**config.mk**
```make
export PLATFORM = ihp-sg13g2
export DESIGN_NAME = regfile_mp
export DESIGN_NICKNAME = d
export VERILOG_FILES = /design/src/rtl/cpu16_pkg.sv /design/src/rtl/regfile_scoreboard.sv /design/src/rtl/regfile_mp.sv
export SDC_FILE = /design/constraint.sdc
export NUM_CORES = 1
export LEC_CHECK = 0
export BUFFER_PORTS_ARGS = -buffer_cell sg13g2_buf_2
export CAP_MARGIN = 15
export CORE_UTILIZATION = 50
export CTS_CLUSTER_DIAMETER = 60
export DETAILED_ROUTE_END_ITERATION = 10
export PLACE_DENSITY = 0.81
export SYNTH_ARGS = -nofsm -noshare
export SYNTH_HDL_FRONTEND = slang
export SYNTH_SLANG_ARGS = --single-unit
```
**constraint.sdc**
```tcl
create_clock -name clock -period 4.6 [get_ports clock]
set_clock_uncertainty 0.2 [all_clocks]
set_input_delay 0.46 -clock clock [delete_from_list [all_inputs] [get_ports clock]]
set_output_delay 0.46 -clock clock [all_outputs]
set_load 0.01 [all_outputs]
```
**src/rtl/cpu16_pkg.sv**
```systemverilog
// Shared defaults and types for the cpu16 register file slice.
package cpu16_pkg;
    localparam int unsigned DATA_W_DEFAULT = 16;
    localparam int unsigned ADDR_W_DEFAULT = 3;

    typedef logic [ADDR_W_DEFAULT-1:0] regAddr_t;
endpackage

```
**src/rtl/regfile_scoreboard.sv**
```systemverilog
// Pending-result scoreboard: one bit per register, set on issue, cleared on write,
// with a registered population count.
module regfile_scoreboard
    import cpu16_pkg::*;
#(
    parameter int unsigned ADDR_W   = ADDR_W_DEFAULT,
    parameter bit          ZERO_REG = 1'b1,
    parameter bit          BYPASS   = 1'b1
) (
    input  logic              clock,
    input  logic              reset_n,
    input  logic              wrEn,
    input  logic [ADDR_W-1:0] wrAddr,
    input  logic              issueEn,
    input  logic [ADDR_W-1:0] issueAddr,
    input  logic [ADDR_W-1:0] rsAddr,
    input  logic [ADDR_W-1:0] rtAddr,
    output logic              rsBusy,
    output logic              rtBusy,
    output logic [ADDR_W:0]   pendingCount
);
    localparam int unsigned DEPTH = 1 << ADDR_W;
    localparam int unsigned CNT_W = ADDR_W + 1;

    logic [DEPTH-1:0] pending;
    logic [DEPTH-1:0] pendingNext;
    logic [CNT_W-1:0] countNext;

    // Clear is applied before set so a same-edge issue to the written register wins.
    always_comb begin
        pendingNext = pending;
        if (wrEn) begin
            pendingNext[wrAddr] = 1'b0;
        end
        if (issueEn) begin
            pendingNext[issueAddr] = 1'b1;
        end
        if (ZERO_REG) begin
            pendingNext[0] = 1'b0;
        end
        countNext = '0;
        for (int unsigned i = 0; i < DEPTH; i++) begin
            countNext = countNext + CNT_W'(pendingNext[i]);
        end
    end

    always_ff @(posedge clock) begin
        if (!reset_n) begin
            pending      <= '0;
            pendingCount <= '0;
        end else begin
            pending      <= pendingNext;
            pendingCount <= countNext;
        end
    end

    always_comb begin
        rsBusy = pending[rsAddr];
        rtBusy = pending[rtAddr];
        if (BYPASS && wrEn && (wrAddr == rsAddr)) begin
            rsBusy = 1'b0;
        end
        if (BYPASS && wrEn && (wrAddr == rtAddr)) begin
            rtBusy = 1'b0;
        end
    end
endmodule

```
**src/rtl/regfile_mp.sv**
```systemverilog
// Two-read, one-write register file with optional zero register, write-to-read
// forwarding and a pending-result scoreboard.
module regfile_mp
    import cpu16_pkg::*;
#(
    parameter int unsigned DATA_W   = DATA_W_DEFAULT,
    parameter int unsigned ADDR_W   = ADDR_W_DEFAULT,
    parameter bit          ZERO_REG = 1'b1,
    parameter bit          BYPASS   = 1'b1
) (
    input  logic              clock,
    input  logic              reset_n,
    input  logic [ADDR_W-1:0] RS,
    input  logic [ADDR_W-1:0] RT,
    input  logic [ADDR_W-1:0] RD,
    input  logic [DATA_W-1:0] WriteData,
    input  logic              RegWrite,
    input  logic              IssueEn,
    input  logic [ADDR_W-1:0] IssueRd,
    output logic [DATA_W-1:0] ReadRS,
    output logic [DATA_W-1:0] ReadRT,
    output logic              RsBusy,
    output logic              RtBusy,
    output logic [ADDR_W:0]   PendingCount
);
    localparam int unsigned DEPTH = 1 << ADDR_W;

    logic [DATA_W-1:0] registers [DEPTH];
    logic              writeOk;

    assign writeOk = RegWrite && !(ZERO_REG && (RD == '0));

    always_ff @(posedge clock) begin
        if (!reset_n) begin
            for (int unsigned i = 0; i < DEPTH; i++) begin
                registers[i] <= '0;
            end
        end else if (writeOk) begin
            registers[RD] <= WriteData;
        end
    end

    always_comb begin
        ReadRS = registers[RS];
        ReadRT = registers[RT];
        if (BYPASS && writeOk && (RD == RS)) begin
            ReadRS = WriteData;
        end
        if (BYPASS && writeOk && (RD == RT)) begin
            ReadRT = WriteData;
        end
        if (ZERO_REG && (RS == '0)) begin
            ReadRS = '0;
        end
        if (ZERO_REG && (RT == '0)) begin
            ReadRT = '0;
        end
    end

    regfile_scoreboard #(
        .ADDR_W  (ADDR_W),
        .ZERO_REG(ZERO_REG),
        .BYPASS  (BYPASS)
    ) u_scoreboard (
        .clock       (clock),
        .reset_n     (reset_n),
        .wrEn        (RegWrite),
        .wrAddr      (RD),
        .issueEn     (IssueEn),
        .issueAddr   (IssueRd),
        .rsAddr      (RS),
        .rtAddr      (RT),
        .rsBusy      (RsBusy),
        .rtBusy      (RtBusy),
        .pendingCount(PendingCount)
    );
endmodule

```
Yosys cells after proc, flatten, opt, wreduce, memory -nomap -nowiden
Memories as Yosys holds them, arrays and structs flattened. Cells that the tools add are included.

Bitwise operators: 3. Add/sub/neg operators: 6. Reductions and logical operators: 12. $lt $le $gt $ge: 6. Mux-type cells: 23. Eq/ne operators: 2.

Operators with widths (count): $mux W16 (5); $add A4 B1 Y4 (5); $lt A3 B4 Y1 const B (4); $mux W8 (2); $reduce_or A16 Y1 (1); $mux W1 (11); $logic_not A3 Y1 (3); $and A8 B8 Y8 (1); $not A8 Y8 (1); $or A8 B8 Y8 (1); $logic_and A1 B1 Y1 (7); $bmux W1 S3 (2); $demux W1 S3 (2); $eq A3 B3 Y1 (2); $ge A3 B1 Y1 const B (2); $mux W3 (1); $add A1 B1 Y2 (1); $logic_not A1 Y1 (1).

Memory bits (writable): 128. Input bits: 32. Register bits after elaboration: 12. Output and inout bits: 38. Memories: 1. Logic and storage cells: 56.

Memories: registers (depth 8, bits a word 16, rd ports 2, clocked after Yosys merged registers in 0, write ports 8, line regfile_mp.sv:28) `logic [DATA_W-1:0] registers [DEPTH];`.

Depth between registers and ports, before layout
Word-level depth: 15. Gate-level depth with buffers: 11. Mapped depth without buffers: 8.

Modules after synthesis
A second synthesis with hierarchy kept.

Cells, all modules: 904. Area, all modules: 14718.9 µm².

By module, submodules not included: regfile_mp (instances 1, seq. area each 5486.7 µm², cells an instance 761, area each 12839.3 µm²); regfile_scoreboard (instances 1, seq. area each 489.9 µm², cells an instance 143, area each 1879.6 µm²).

Worst setup path after synthesis
No wires, ideal clock.

Path type: in2out. Start point: input RT[0]. End point: output ReadRT[10]. Cell stages on the path: 6. Data required time: 3.940 ns. Buffers on the path: 2. Data arrival time: 1.591 ns. Setup slack: 2.349 ns. Path through: buf_1 > buf_1 > mux4_1 > nor2b_1 > nor3_1 > a21o_1.

Longest elaborated chain between the ends: 4. Elaborated cells between the ends (all ways): 6. Classes of those cells: eq/ne: 1; mux: 2; reduce/logical: 2; memory: 1.

RTL lines: start: declaration (line regfile_mp.sv:14) `input logic [ADDR_W-1:0] RT,`; branches (longest 3 deep; another with $mem_v2 Z8 W16); $mux W16 (*) (line regfile_mp.sv:55) `if (ZERO_REG && (RT == '0)) begin`; end: declaration (line regfile_mp.sv:21) `output logic [DATA_W-1:0] ReadRT,`.

Mark *: on every way between the ends.

Final worst setup path
Start point: input RD[1]. End point: output ReadRT[10].

Longest elaborated chain between the ends: 6. Elaborated cells between the ends (all ways): 7. Classes of those cells: eq/ne: 1; mux: 2; reduce/logical: 4.

RTL lines: start: declaration (line regfile_mp.sv:15) `input logic [ADDR_W-1:0] RD,`; $logic_not A3 Y1 (line regfile_mp.sv:31) `assign writeOk = RegWrite && !(ZERO_REG && (RD == '0));`; $logic_not A1 Y1 (line regfile_mp.sv:31); $logic_and A1 B1 Y1 (line regfile_mp.sv:31); $logic_and A1 B1 Y1 (*) (line regfile_mp.sv:49) `if (BYPASS && writeOk && (RD == RT)) begin`; $mux W16 (*) (line regfile_mp.sv:49); $mux W16 (*) (line regfile_mp.sv:55).

Every way passes the cells marked *; elsewhere a longest branch is shown, timed or not.

==> Implementation_results.wiki <==
{| class="wikitable"
! Metric !! Value
|-
| Outcome || complete, but fails checks
|-
| Violated checks || max-fanout violations
|-
| Antenna violations before repair || 0
|-
| Ordered list of cells on the worst path || buf_2 > xnor2_1 > nand3_1 > nor2_1 > buf_1 > buf_1 > buf_1 > nor3_1 > a21o_1 > buf_2
|-
| Clock tree from TritonCTS || built
|-
| Clock Latency Late Sink || 370 ps
|-
| Synthesized netlist cell count || 809
|-
| Area growth from synthesis to final layout || 20.3%
|-
| Reg-to-reg startpoint || u_scoreboard.pending[5]
|-
| Arrival time worst endpoint || 2100 ps
|-
| Detailed placement HPWL || 23400 um
|-
| Maximum number of pins on one net before global-route repair || 17
|-
| Die Area || 0.0419 sq mm
|-
| Overall via count from detail_route || 6718
|-
| Number of sinks handled by clock tree synthesis || 122
|-
| Critical path fanouts, max || 8
|-
| Maximum level of the CTS H-tree || 5
|-
| Count of standard-cell rows || 44
|-
| Class of the tightest hold or removal check || input port to register
|-
| Hold buffer count at cts || 0
|-
| Share of total power in combinational logic || 8.2%
|-
| Total power || 3.20 mW
|-
| Port Buffer Count || 68
|-
| Power share of the sequential group || 46.4%
|-
| Overflow after GRT || 0
|-
| Slowest Stage Delay on Critical Path || 280 ps
|-
| GP Congestion || 0.492
|-
| Proportion of synthesized chip area in sequential cells || 41.5%
|-
| Die W || 205 um
|-
| Final worst path period share || 60.0%
|-
| Max IR drop VDD || 3.13 mV
|-
| Starting utilization of the core area || 51.2%
|-
| Dominant cell type by count on the critical path || sg13g2_buf_1
|-
| Vias in the first global route || 6873
|-
| Diode insertion count for antenna repair || 0
|-
| Startpoint kind of the worst setup timing path || input port
|-
| Routed wire length || 31800 um
|-
| Number of clock buffers inserted by TritonCTS || 49
|-
| Leading cell types in the layout, fill and taps excluded || 122 x sg13g2_mux2_1, 122 x sg13g2_dfrbpq_1, 122 x sg13g2_tiehi, 96 x sg13g2_and2_1, 96 x sg13g2_buf_1
|-
| Buf+Inv Stages, Crit Path || 5
|-
| Core footprint || 0.0281 sq mm
|-
| Global-route wire length before repair || 48600 um
|-
| Vias per inst || 6.35
|-
| Rel. slew slack || 82.3%
|-
| Least-Margin Pin Slew || 443 ps
|-
| Fraction of final layout cells sized beyond drive strength 1 || 11.3%
|-
| Post_cts resized || 0
|-
| Buffer count from post-CTS setup fixing || 0
|-
| Die H || 205 um
|-
| Post-synthesis register bit count || 122
|-
| Cell at the slowest stage of the critical path || sg13g2_nor2_1
|-
| DR WL/cell || 30.0 um
|-
| Distinct cells, synth || 33
|-
| Required time at the endpoint of the critical path || 3940 ps
|-
| NetSw || 0.570 mW
|-
| Violation count after the first detailed-route iteration || 432
|-
| Post-route antenna net violation count || 0
|-
| Sum Neg Setup Slack || 0 ps
|-
| Highest attainable clock frequency || 362 MHz
|-
| Tapcells || 0
|-
| Finish-stage setup viols || 0
|-
| DRC || 0
|-
| Clock-pin slew reported for the worst setup and hold paths after clock tree synthesis || 20 ps
|-
| Min Tclk post-route || 2760 ps
|-
| Layout net count || 1086
|-
| Leakage component of the power || 781 nW
|-
| Count of endpoints failing hold in the final timing report || 0
|-
| Startpoint-to-endpoint class of the critical path || input port to output port
|-
| Power density over cell area || 185 mW/mm^2
|-
| Avg Inst Size Synth || 17.8 sq um
|-
| Number of ports placed on the die boundary || 70
|-
| Final core utilization || 61.6%
|-
| Root cell of the clock tree || sg13g2_buf_8
|-
| Combined global-route utilization of all metal layers || 10.1%
|-
| Synth warnings || 1
|-
| RSZ-0062 raised after global routing || no
|-
| Switching share of power || 17.8%
|-
| Deepest clock path buffer count || 3
|-
| Top delay family on crit path || buffers and inverters
|-
| Worst R2R End || u_scoreboard.pendingCount[2]
|-
| Register-to-register setup slack || 2830 ps
|-
| Number of pins exceeding their max-slew limit in the final report || 0
|-
| Number of cells on the worst hold path || 2
|-
| Detailed-router iteration count before antenna repair || 5
|-
| Internal || 2.63 mW
|-
| Clock share of power || 45.4%
|-
| Hold worst-path end || u_scoreboard.pending[4]
|-
| Cell area after synthesis || 0.0144 sq mm
|-
| Startpoint of the worst hold path || reset_n
|-
| Final hold slack || 70.8 ps
|-
| Nature of the critical path endpoint || output port
|-
| Worst reg-to-reg path cell count || 7
|-
| Max-fanout violation count || 1
|-
| Maximum capacitance violations || 0
|}
## cell type report
| cell class | count | area, sq um |
|---|---|---|
| Clock buffer | 49 | 1500 |
| Timing Repair Buffer | 164 | 1310 |
| Tie cell | 123 | 893 |
| Inverter | 8 | 43.5 |
| Multi-Input combinational cell | 586 | 7560 |
| Fill cell | 1449 | 10800 |
| Clock inverter | 6 | 32.7 |
| Sequential cell | 122 | 5980 |
## sequential cells by signal, summed over array words and instances, names as in the netlist
register and cells:
u_scoreboard.pending 7, registers 112, u_scoreboard.pendingCount 3
## synthesized netlist by cell type
master             n  area share, %
sg13g2_buf_1      78            3.9
sg13g2_and2_1     96            6.1
sg13g2_a21o_1     16            1.4
sg13g2_tielo       1          0.050
sg13g2_dfrbpq_1  122             42
sg13g2_nor2_1     38            1.9
sg13g2_nand2b_1   12           0.76
sg13g2_a22oi_1    21            1.6
sg13g2_nor3_1     18            1.1
sg13g2_inv_1       8           0.30
sg13g2_and4_2      1           0.11
sg13g2_or3_1       1          0.088
sg13g2_xor2_1      1           0.10
sg13g2_or2_1      13           0.82
sg13g2_a221oi_1   20            2.0
sg13g2_buf_2       4           0.25
sg13g2_a21oi_1    42            2.6
sg13g2_nor2b_1    24            1.5
sg13g2_buf_4       4           0.40
sg13g2_buf_8       4           0.66
sg13g2_mux2_2      1           0.14
sg13g2_tiehi       1          0.050
sg13g2_nand3_1     8           0.50
sg13g2_mux2_1    122             15
sg13g2_mux4_1     34            9.0
sg13g2_nand2_1    46            2.3
sg13g2_xnor2_1     7           0.71
sg13g2_nand4_1     4           0.30
sg13g2_buf_16      1           0.32
sg13g2_o21ai_1    55            3.5
sg13g2_and3_1      3           0.26
sg13g2_a21o_2      1           0.10
sg13g2_nand3b_1    2           0.18
## cell families after synthesis
logic type	count (synthesis)	share of synthesized area, %
buffers and inverters	99	5.86
other	2	0.101
and+or+nand+nor	266	16.0
xor gates and xnor gates	8	0.807
muxes	157	24.5
DFF	122	41.5
AOI/OAI and AO/OA	155	11.2
## power groups by stage
stage          combinational, mW  sequential [mW]  clock (mW)
3_5_place_dp               0.257             1.49           0
4_1_cts                    0.259             1.48        1.46
6_report                   0.262             1.48        1.45
3_3_place_gp               0.253             1.49           0
2_1_floorplan              0.192             1.49           0
5_1_grt                    0.283             1.48        1.51
## worst max-delay path by stage
stage | end | startpoint | cells after the start | slack, ps
finish | ReadRT[10] | RD[1] | 10 | 1840
global route | ReadRT[10] | RD[1] | 10 | 1700
CTS | ReadRT[10] | RD[1] | 10 | 1850
floorplan | ReadRT[10] | RT[0] | 6 | 2350
global placement | ReadRT[13] | RD[1] | 10 | 1950
detailed placement | ReadRT[10] | RD[1] | 10 | 1860
## metal layers
layer   global-route usage [%]  part of all wire (%)  vias to the layer above  wire length, um
Metal2                    25.6                    51                     3079            16300
Metal3                    15.6                    43                      264            13700
Metal5                       0                  0.18                        -               56
Metal1                       -                     -                     3361                -
Metal4                   0.499                   5.2                       14             1650
## through the flow
step / instances / area [sq um] / worst slack (ps)
3_3_place_gp: 1003 / 15800 / 1950
4_1_cts: 1058 / 17300 / 1850
6_report: 1058 / 17300 / 1840
5_1_grt: 1058 / 17300 / 1700
3_5_place_dp: 1003 / 15800 / 1860
2_1_floorplan: 930 / 15300 / 2350
Note: power is estimated with default switching activity, not from simulation.
